**src/rtl/cpu_ctrl_pkg.sv**
```systemverilog
`default_nettype none
// ============================================================================
// Module      : cpu_ctrl_pkg
// Description : Shared encodings for the multicycle CPU control path: state
//               codes, opcodes, ALUOp, mux selects and the control word.
// Revision    : 1.0 - initial release
// ============================================================================
package cpu_ctrl_pkg;

    typedef enum logic [3:0] {
        S_RESET     = 4'd0,
        S_FETCH     = 4'd1,
        S_DECODE    = 4'd2,
        S_MEM_ADDR  = 4'd3,
        S_MEM_READ  = 4'd4,
        S_MEM_WB    = 4'd5,
        S_MEM_WRITE = 4'd6,
        S_EXECUTE   = 4'd7,
        S_ALU_WB    = 4'd8,
        S_BRANCH    = 4'd9,
        S_ADDI_EX   = 4'd10,
        S_ADDI_WB   = 4'd11,
        S_JUMP      = 4'd12
    } state_t;

    localparam logic [3:0] OP_RTYPE = 4'b0000;
    localparam logic [3:0] OP_LW    = 4'b0001;
    localparam logic [3:0] OP_SW    = 4'b0010;
    localparam logic [3:0] OP_BEQ   = 4'b0011;
    localparam logic [3:0] OP_ADDI  = 4'b0100;
    localparam logic [3:0] OP_J     = 4'b0101;

    // Shared with ALUControl; 2'b11 is reserved and never driven.
    localparam logic [1:0] ALUOP_ADD   = 2'b00;
    localparam logic [1:0] ALUOP_SUB   = 2'b01;
    localparam logic [1:0] ALUOP_FUNCT = 2'b10;

    localparam logic [1:0] ALUSRCB_REG   = 2'b00;
    localparam logic [1:0] ALUSRCB_ONE   = 2'b01;
    localparam logic [1:0] ALUSRCB_IMM   = 2'b10;
    localparam logic [1:0] ALUSRCB_BROFF = 2'b11;

    localparam logic [1:0] PCSRC_ALU    = 2'b00;
    localparam logic [1:0] PCSRC_ALUOUT = 2'b01;
    localparam logic [1:0] PCSRC_JUMP   = 2'b10;

    typedef struct packed {
        logic       pc_write;
        logic       pc_write_cond;
        logic       iord;
        logic       mem_read;
        logic       mem_write;
        logic       ir_write;
        logic       mem_to_reg;
        logic       reg_dst;
        logic       reg_write;
        logic       alu_src_a;
        logic [1:0] alu_src_b;
        logic [1:0] alu_op;
        logic [1:0] pc_source;
        logic       illegal_op;
    } ctrl_word_t;

endpackage : cpu_ctrl_pkg
`default_nettype wire

```
**src/rtl/control_output_decode.sv**
```systemverilog
`default_nettype none
// ============================================================================
// Module      : control_output_decode
// Description : Combinational map from FSM state to the datapath control word.
// Revision    : 1.0 - initial release
// ============================================================================
module control_output_decode
    import cpu_ctrl_pkg::*;
(
    input  state_t     state_i,
    input  logic       mem_ready_i,
    input  logic       op_illegal_i,
    output ctrl_word_t ctrl_o
);

    always_comb begin
        ctrl_o = '0;
        case (state_i)
            S_FETCH: begin
                ctrl_o.mem_read  = 1'b1;
                ctrl_o.alu_src_b = ALUSRCB_ONE;
                ctrl_o.alu_op    = ALUOP_ADD;
                ctrl_o.pc_source = PCSRC_ALU;
                // PC and IR only advance once the fetch has actually completed.
                ctrl_o.ir_write  = mem_ready_i;
                ctrl_o.pc_write  = mem_ready_i;
            end
            S_DECODE: begin
                ctrl_o.alu_src_b  = ALUSRCB_BROFF;
                ctrl_o.alu_op     = ALUOP_ADD;
                ctrl_o.illegal_op = op_illegal_i;
            end
            S_MEM_ADDR: begin
                ctrl_o.alu_src_a = 1'b1;
                ctrl_o.alu_src_b = ALUSRCB_IMM;
                ctrl_o.alu_op    = ALUOP_ADD;
            end
            S_MEM_READ: begin
                ctrl_o.mem_read = 1'b1;
                ctrl_o.iord     = 1'b1;
            end
            S_MEM_WB: begin
                ctrl_o.reg_write  = 1'b1;
                ctrl_o.mem_to_reg = 1'b1;
            end
            S_MEM_WRITE: begin
                ctrl_o.mem_write = 1'b1;
                ctrl_o.iord      = 1'b1;
            end
            S_EXECUTE: begin
                ctrl_o.alu_src_a = 1'b1;
                ctrl_o.alu_src_b = ALUSRCB_REG;
                ctrl_o.alu_op    = ALUOP_FUNCT;
            end
            S_ALU_WB: begin
                ctrl_o.reg_dst   = 1'b1;
                ctrl_o.reg_write = 1'b1;
            end
            S_BRANCH: begin
                ctrl_o.alu_src_a     = 1'b1;
                ctrl_o.alu_src_b     = ALUSRCB_REG;
                ctrl_o.alu_op        = ALUOP_SUB;
                ctrl_o.pc_write_cond = 1'b1;
                ctrl_o.pc_source     = PCSRC_ALUOUT;
            end
            S_ADDI_EX: begin
                ctrl_o.alu_src_a = 1'b1;
                ctrl_o.alu_src_b = ALUSRCB_IMM;
                ctrl_o.alu_op    = ALUOP_ADD;
            end
            S_ADDI_WB: begin
                ctrl_o.reg_write = 1'b1;
            end
            S_JUMP: begin
                ctrl_o.pc_write  = 1'b1;
                ctrl_o.pc_source = PCSRC_JUMP;
            end
            default: begin
                ctrl_o = '0;
            end
        endcase
    end

endmodule : control_output_decode
`default_nettype wire

```
**src/rtl/multicycle_control_unit.sv**
```systemverilog
`default_nettype none
// ============================================================================
// Module      : multicycle_control_unit
// Description : Main control FSM of the 24-bit multicycle CPU; owns the state
//               register and next-state logic, outputs come from the decoder.
// Revision    : 1.0 - initial release
// ============================================================================
module multicycle_control_unit
    import cpu_ctrl_pkg::*;
#(
    parameter int OPCODE_W      = 4,
    parameter bit USE_MEM_READY = 1'b1
) (
    input  logic                clk_i,
    input  logic                rst_i,
    input  logic [OPCODE_W-1:0] opcode_i,
    input  logic                mem_ready_i,
    output logic                pc_write_o,
    output logic                pc_write_cond_o,
    output logic                iord_o,
    output logic                mem_read_o,
    output logic                mem_write_o,
    output logic                ir_write_o,
    output logic                mem_to_reg_o,
    output logic                reg_dst_o,
    output logic                reg_write_o,
    output logic                alu_src_a_o,
    output logic [1:0]          alu_src_b_o,
    output logic [1:0]          alu_op_o,
    output logic [1:0]          pc_source_o,
    output logic                illegal_op_o,
    output logic [3:0]          state_o
);

    state_t     state_q;
    state_t     state_d;
    logic       w_mem_ready;
    logic       w_op_illegal;
    ctrl_word_t w_ctrl;

    generate
        if (USE_MEM_READY) begin : g_mem_ready
            assign w_mem_ready = mem_ready_i;
        end else begin : g_mem_always_ready
            assign w_mem_ready = 1'b1;
        end
    endgenerate

    always_comb begin
        w_op_illegal = 1'b1;
        case (opcode_i)
            OPCODE_W'(OP_RTYPE),
            OPCODE_W'(OP_LW),
            OPCODE_W'(OP_SW),
            OPCODE_W'(OP_BEQ),
            OPCODE_W'(OP_ADDI),
            OPCODE_W'(OP_J):    w_op_illegal = 1'b0;
            default:            w_op_illegal = 1'b1;
        endcase
    end

    // Async reset also kills any write decoded from the aborted state.
    always_ff @(posedge clk_i or posedge rst_i) begin
        if (rst_i) begin
            state_q <= S_RESET;
        end else begin
            state_q <= state_d;
        end
    end

    always_comb begin
        state_d = state_q;
        case (state_q)
            S_RESET:     state_d = S_FETCH;
            S_FETCH:     if (w_mem_ready) state_d = S_DECODE;
            S_DECODE: begin
                case (opcode_i)
                    OPCODE_W'(OP_LW),
                    OPCODE_W'(OP_SW):    state_d = S_MEM_ADDR;
                    OPCODE_W'(OP_RTYPE): state_d = S_EXECUTE;
                    OPCODE_W'(OP_BEQ):   state_d = S_BRANCH;
                    OPCODE_W'(OP_ADDI):  state_d = S_ADDI_EX;
                    OPCODE_W'(OP_J):     state_d = S_JUMP;
                    default:             state_d = S_FETCH;
                endcase
            end
            S_MEM_ADDR:  state_d = (opcode_i == OPCODE_W'(OP_SW)) ? S_MEM_WRITE : S_MEM_READ;
            S_MEM_READ:  if (w_mem_ready) state_d = S_MEM_WB;
            S_MEM_WB:    state_d = S_FETCH;
            S_MEM_WRITE: if (w_mem_ready) state_d = S_FETCH;
            S_EXECUTE:   state_d = S_ALU_WB;
            S_ALU_WB:    state_d = S_FETCH;
            S_BRANCH:    state_d = S_FETCH;
            S_ADDI_EX:   state_d = S_ADDI_WB;
            S_ADDI_WB:   state_d = S_FETCH;
            S_JUMP:      state_d = S_FETCH;
            default:     state_d = S_FETCH;
        endcase
    end

    control_output_decode u_decode (
        .state_i      (state_q),
        .mem_ready_i  (w_mem_ready),
        .op_illegal_i (w_op_illegal),
        .ctrl_o       (w_ctrl)
    );

    assign pc_write_o      = w_ctrl.pc_write;
    assign pc_write_cond_o = w_ctrl.pc_write_cond;
    assign iord_o          = w_ctrl.iord;
    assign mem_read_o      = w_ctrl.mem_read;
    assign mem_write_o     = w_ctrl.mem_write;
    assign ir_write_o      = w_ctrl.ir_write;
    assign mem_to_reg_o    = w_ctrl.mem_to_reg;
    assign reg_dst_o       = w_ctrl.reg_dst;
    assign reg_write_o     = w_ctrl.reg_write;
    assign alu_src_a_o     = w_ctrl.alu_src_a;
    assign alu_src_b_o     = w_ctrl.alu_src_b;
    assign alu_op_o        = w_ctrl.alu_op;
    assign pc_source_o     = w_ctrl.pc_source;
    assign illegal_op_o    = w_ctrl.illegal_op;
    assign state_o         = state_q;

endmodule : multicycle_control_unit
`default_nettype wire

```
**config.mk**
```make
export PLATFORM = asap7
export DESIGN_NAME = multicycle_control_unit
export DESIGN_NICKNAME = d
export VERILOG_FILES = /design/src/rtl/cpu_ctrl_pkg.sv /design/src/rtl/control_output_decode.sv /design/src/rtl/multicycle_control_unit.sv
export SDC_FILE = /design/constraint.sdc
export NUM_CORES = 1
export LEC_CHECK = 0
export BUFFER_PORTS_ARGS = -buffer_cell BUFx4_ASAP7_75t_R
export CAP_MARGIN = 10
export CORE_MARGIN = 2.5
export CORE_UTILIZATION = 50
export CORNER = BC
export CTS_CLUSTER_DIAMETER = 40
export DETAILED_ROUTE_END_ITERATION = 12
export GPL_TIMING_DRIVEN = 0
export PLACE_DENSITY = 0.79
export SLEW_MARGIN = 20
export SYNTH_ARGS = -nofsm -noshare
export SYNTH_HDL_FRONTEND = slang
export SYNTH_HIERARCHICAL = 1
export SYNTH_MINIMUM_KEEP_SIZE = 0
export SYNTH_SLANG_ARGS = --single-unit
```
**constraint.sdc**
```tcl
# times in ps, capacitances in fF
create_clock -name clk_i -period 351 [get_ports clk_i]
set_input_delay 70.2 -clock clk_i [delete_from_list [all_inputs] [get_ports clk_i]]
set_output_delay 70.2 -clock clk_i [all_outputs]
set_load 3 [all_outputs]
```
==> flow_metrics.env, run 1 <==
export IMPL_status="completed"
export IMPL_wl_per_cell_um=1.72
export IMPL_postCtsHoldBufs=0
export IMPL_synthCells=82
export IMPL_core_um2=15.7
export IMPL_startpoint="state_o[2]"
export IMPL_endpoint="pc_write_cond_o"
export IMPL_power_total_w=0.000281
export IMPL_power_density_nw_per_um2=21900
export IMPL_cts_made_buffers=3
export IMPL_diodes=0
export IMPL_drv_cap=0
export IMPL_synth_seq_cells=4
export IMPL_fin_crit_ps=274
export IMPL_setup_viol=0
export IMPL_cts_tree="done"
export IMPL_arrival_ps=203
export IMPL_required_ps=281
export IMPL_cp_cell_sequence="BUFx3 > INVx2 > BUFx4f > INVx1 > AND2x2 > AND3x1 > BUFx2 > BUFx4"
export IMPL_yosys_area_top_type="DFFASRHQNx1"
export IMPL_io_buffers=26
export IMPL_start_util_pct=57.3
export IMPL_drv_slew=0
export IMPL_rr_startpoint="state_o[2]"
export IMPL_vias_per_cell=5.93
export IMPL_rr_worst_depth=5
export IMPL_row_count=14
export IMPL_rsz0062_at_grt="false"
export IMPL_grt_pass1_wl_um=393
export IMPL_cts_sinks=4
export IMPL_syn_to_final_growth_pct=42.4
export IMPL_drive_gt1_share_pct=57.0
export IMPL_htreeDepth=1
export IMPL_reg2reg_slack_ps=205
export IMPL_drcViolationCount=0
export IMPL_synth_commonest_cells="INVx1 (9), AND3x1 (8), AND4x2 (6)"
export IMPL_hold_viol_final=0
export IMPL_gp_congestion=0.493
export IMPL_drt_total_wl_um=244
export IMPL_wl_m2_um=74
export IMPL_ys_types=29
export IMPL_grt_start_max_net_pins=11
export IMPL_path_class="flop to output port"
export IMPL_synthArstFlopShare_pct=100
export IMPL_drtAntennaViolNets=0
export IMPL_largest_reg_flops=4
export IMPL_grt_overflow=0
export IMPL_instances_no_fill=142
export IMPL_dp_cells=139
export IMPL_cpMaxStageDelayCell="DFFASRHQNx1"
export IMPL_vdd_drop_max_v=0.00682
export IMPL_die_h_um=9.25
export IMPL_first_iter_violations=53
export IMPL_root_buffer="BUFx2"
export IMPL_critPathCaptureType="output port"
export IMPL_fp_dieW_um=9.25
export IMPL_path_clk_slew_ps=7
export IMPL_slew_headroom_pct=88.1
export IMPL_synth_area_um2=9.01
export IMPL_synth_flop_cell="DFFASRHQNx1"
export IMPL_finClkSkew_ps=0.781
export IMPL_yosysWarnings=33
export IMPL_setup_tns_ps=0
export IMPL_track_usage_pct=3.60
export IMPL_hpwlAfterDp_um=216
export IMPL_die_area_um2=85.5
export IMPL_timing_fmax_ghz=3.65
export IMPL_clk_latency_ps=25
export IMPL_first_global_vias=782
export IMPL_worstMarginPinSlew_ps=38.0
export IMPL_clk_path_buf_depth=2
export IMPL_wl_m3_um=122
export IMPL_fillers=100
export IMPL_dr_pass1_iters=2
export IMPL_dr_wl_m4_um=30
export IMPL_avgSynthCellArea_um2=0.110
export IMPL_timing_final_crit_share_pct=78.0
export IMPL_synth_area_leaders="DFFASRHQNx1 (17%), AND3x1 (7.8%), AND4x2 (7.8%), BUFx6f (4.9%), OA21x2 (4.5%)"
export IMPL_r2r_end="state_o[1]"
export IMPL_fin_nets=123
export IMPL_place_worst_setup_slack_ps=106
export IMPL_ys_seq_area_share_pct=16.8
export IMPL_cp_start_kind="flop"
export IMPL_yosys_cell_count_top_type="INVx1"
export IMPL_vias=842
export IMPL_hp_class="primary input to asynchronous set/reset pin"
export IMPL_p_leak_nw=8.45
export IMPL_num_io_pins=28
export IMPL_slowest_delay_ps=38
export IMPL_holdWs_ps=53.2
export IMPL_worstPathMaxFanout=10
export IMPL_cts_resized_gates=0
export IMPL_setup_ws_ps=77.4
export IMPL_synth_top_area_share_pct=16.8
export IMPL_postCtsSetupRepairBufs=0
## per-stage QoR
stage | instance area, µm² | util (%)
finish | 12.8 | 81.6
global route | 12.8 | 81.6
CTS | 12.8 | 81.6
detailed placement | 12.6 | 80.2
global placement | 12.6 | 80.2
floorplan | 9.14 | -
## logic make-up after synthesis
| kind of cell | share of synthesized area (%) |
|---|---|
| AND/OR/NAND/NOR | 37.2 |
| buffers and inverters | 21.5 |
| AO/OA/AOI/OAI | 16.8 |
| flip-flops | 16.8 |
| XOR/XNOR | 5.66 |
| adder cells (fa/ha/maj) | 1.46 |
| other | 0.485 |
## cell type report
| class | count | area, µm² | area share, % |
|---|---|---|---|
| Multi-Input combinational cell | 51 | 5.51 | 43.0 |
| Timing Repair Buffer | 26 | 2.65 | 20.7 |
| Sequential cell | 4 | 1.52 | 11.8 |
| Buffer | 10 | 1.06 | 8.30 |
| Inverter | 16 | 0.875 | 6.82 |
| Tap cell | 28 | 0.816 | 6.36 |
| Clock buffer | 3 | 0.219 | 1.70 |
| Tie cell | 4 | 0.175 | 1.36 |
## worst max-delay path, delay by kind of cell (launching register included)
| kind | cells | cell delay, ps |
|---|---|---|
| and+or+nand+nor | 2 | 40 |
| DFF | 1 | 38 |
| buffers and inverters | 6 | 98 |
## cell usage in the layout, fill, tap and decap left out
cell,n
INVx4,1
AND3x1,8
DFFASRHQNx1,4
BUFx4,26
TIEHIx1,4
AND2x2,2
INVx1,9
XOR2x2,1
NAND3x1,2
OR3x1,4
NAND2x1,2
MAJx2,1
AO21x2,2
AND5x1,1
BUFx3,2
OA211x2,3
NOR2x1,3
INVx2,5
INVx5,1
XNOR2x1,2
AOI211x1,1
BUFx2,6
OA21x2,4
OAI21x1,1
BUFx4f,2
OR4x1,2
AND4x2,6
BUFx6f,3
AO21x1,3
OR5x1,3
## metal layers
layer / GRT usage (%) / up-vias / share of wire, %
M5: 2.31 / 0 / 6.6
M4: 1.63 / 16 / 12
M7: 0 / - / 0
M2: 6.35 / 430 / 30
M1: - / 337 / -
M3: 7.28 / 59 / 50
M6: 0 / 0 / 0
## where the power goes
group,total [W],internal [W],switching [W],leakage (nW)
Sequential,0.0000275,0.0000241,0.00000342,0.442
Clock,0.0000179,0.0000112,0.00000666,0.130
Combinational,0.000235,0.000117,0.000119,7.88
Total,0.000281,0.000152,0.000129,8.45
## worst min path at each step
stage	slack, ps	startpoint	cells past startpoint	to
after floorplan	51	state_o[3]	1	state_o[2]
after global placement	55	state_o[3]	1	state_o[2]
after detailed placement	55	state_o[3]	1	state_o[2]
after CTS	53	rst_i	2	state_o[1]
after global routing	53	rst_i	2	state_o[2]
final	53	rst_i	2	state_o[1]
No activity file was read; power rests on OpenSTA's default activity.
==> inputs of run 2 (changes only) <==
- CORE_UTILIZATION: 50 -> 49
- PLACE_DENSITY: 0.79 -> 0.77
- clock period: 351 -> 280 ps (I/O delays scaled with it)
==> flow_metrics.env, run 2 (synthesized netlist as in run 1, its figures left out) <==
export IMPL_hpwlAfterDp_um=201
export IMPL_drt_total_wl_um=232
export IMPL_vias_per_cell=5.65
export IMPL_rsz0062_at_grt="false"
export IMPL_drtAntennaViolNets=0
export IMPL_grt_start_max_net_pins=11
export IMPL_required_ps=224
export IMPL_reg2reg_slack_ps=133
export IMPL_syn_to_final_growth_pct=43.0
export IMPL_first_iter_violations=39
export IMPL_dr_wl_m4_um=30
export IMPL_power_total_w=0.000350
export IMPL_setup_viol=0
export IMPL_wl_m3_um=104
export IMPL_cpMaxStageDelayCell="DFFASRHQNx1"
export IMPL_cts_tree="done"
export IMPL_postCtsHoldBufs=0
export IMPL_die_h_um=9.29
export IMPL_status="completed"
export IMPL_switching_power_w=0.000160
export IMPL_hp_class="primary input to asynchronous set/reset pin"
export IMPL_seq_area_um2=1.52
export IMPL_critPathCaptureType="output port"
export IMPL_io_buffers=26
export IMPL_post_route_util_pct=75.6
export IMPL_vdd_drop_max_v=0.00688
export IMPL_clk_path_buf_depth=2
export IMPL_path_clk_slew_ps=7
export IMPL_swShare_pct=45.6
export IMPL_path_buf_inv=6
export IMPL_dr_pass1_iters=2
export IMPL_cts_sinks=4
export IMPL_row_count=15
export IMPL_p_leak_nw=8.45
export IMPL_final_cell_mix="BUFx4 (26), INVx1 (9), AND3x1 (8), BUFx2 (6), AND4x2 (6)"
export IMPL_cp_start_kind="flop"
export IMPL_root_buffer="BUFx2"
export IMPL_fin_crit_ps=261
export IMPL_cts_resized_gates=0
export IMPL_final_common_cell="BUFx4"
export IMPL_rr_startpoint="state_o[1]"
export IMPL_start_util_pct=52.8
export IMPL_die_area_um2=86.3
export IMPL_path_class="flop to output port"
export IMPL_drcViolationCount=0
export IMPL_largest_reg_flops=4
export IMPL_drv_cap=0
export IMPL_grt_overflow=0
export IMPL_gp_congestion=0.535
export IMPL_htreeDepth=1
export IMPL_internal_power_w=0.000191
export IMPL_finClkSkew_ps=1.07
export IMPL_power_frac_comb_pct=83.6
export IMPL_timing_final_crit_share_pct=93.1
export IMPL_worstMarginPinSlew_ps=38.7
export IMPL_grt_pass1_wl_um=378
export IMPL_diodes=0
export IMPL_critPathTopFamily="buffers and inverters"
export IMPL_timing_fmax_ghz=3.84
export IMPL_slowest_delay_ps=38
export IMPL_multi_input_area_um2=5.51
export IMPL_fp_dieW_um=9.29
export IMPL_arrival_ps=205
export IMPL_rr_worst_depth=4
export IMPL_cp_cell_sequence="BUFx3 > INVx2 > BUFx4f > INVx1 > AND2x2 > AND3x1 > BUFx2 > BUFx4"
export IMPL_setup_tns_ps=0
export IMPL_core_um2=17.1
export IMPL_cts_made_buffers=3
export IMPL_fin_nets=123
export IMPL_drive_gt1_share_pct=57.0
export IMPL_clk_latency_ps=25
export IMPL_drv_slew=0
export IMPL_slew_headroom_pct=87.9
export IMPL_fillers=112
export IMPL_num_io_pins=28
export IMPL_p_seq_share_pct=9.9
export IMPL_first_global_vias=804
export IMPL_power_density_nw_per_um2=27200
export IMPL_startpoint="state_o[2]"
export IMPL_postCtsSetupRepairBufs=0
export IMPL_hold_viol_final=0
export IMPL_vias=814
export IMPL_p_clk_share_pct=6.5
export IMPL_r2r_end="state_o[1]"
export IMPL_wl_m2_um=77
export IMPL_worstPathMaxFanout=10
export IMPL_track_usage_pct=3.36
export IMPL_wl_per_cell_um=1.61
==> run 2: cell counts in the layout (fill, tap and decap cells not counted) <==
Identical to the previous run, type by type.
==> run 2: cell type report <==
class / instances / share of cell area, %
flip-flops and latches: 4 / 11.8
clock buffers: 3 / 1.70
tie cells: 4 / 1.36
plain buffers: 10 / 8.26
well taps: 30 / 6.79
inverters: 16 / 6.79
repair buffers: 26 / 20.6
multi-input cells: 51 / 42.8
==> run 2: metrics by stage <==
step	instances	cell area, µm²	setup slack, ps	hold WS (ps)
floorplan	85	9.14	58.1	50.9
global placement	141	12.7	49.7	55.2
detailed placement	141	12.7	47.7	55.6
CTS	144	12.9	19.5	38.8
global route	144	12.9	11.8	39.0
finish	144	12.9	19.3	38.4
==> run 2: worst max-delay path by stage <==
stage | endpoint | slack (ps) | depth (start not counted)
after floorplan | alu_op_o[0] | 58 | 7
after CTS | alu_op_o[0] | 20 | 8
after detailed placement | alu_op_o[0] | 48 | 8
after global placement | pc_write_cond_o | 50 | 8
after global routing | alu_op_o[0] | 12 | 8
final | alu_op_o[0] | 19 | 8
==> run 2: power groups by stage <==
stage | combinational (W) | sequential, W | clock [W]
global placement | 0.000294 | 0.0000346 | 0
CTS | 0.000296 | 0.0000346 | 0.0000227
global route | 0.000306 | 0.0000350 | 0.0000235
detailed placement | 0.000296 | 0.0000346 | 0
floorplan | 0.000213 | 0.0000341 | 0
finish | 0.000293 | 0.0000347 | 0.0000228
==> run 2: layer usage <==
metal  global-route usage [%]  share of wire (%)
M4                       2.04                 13
M3                       6.09                 45
M2                       6.46                 33
M6                          0                  0
M7                          0                  0
M5                       1.97                8.2
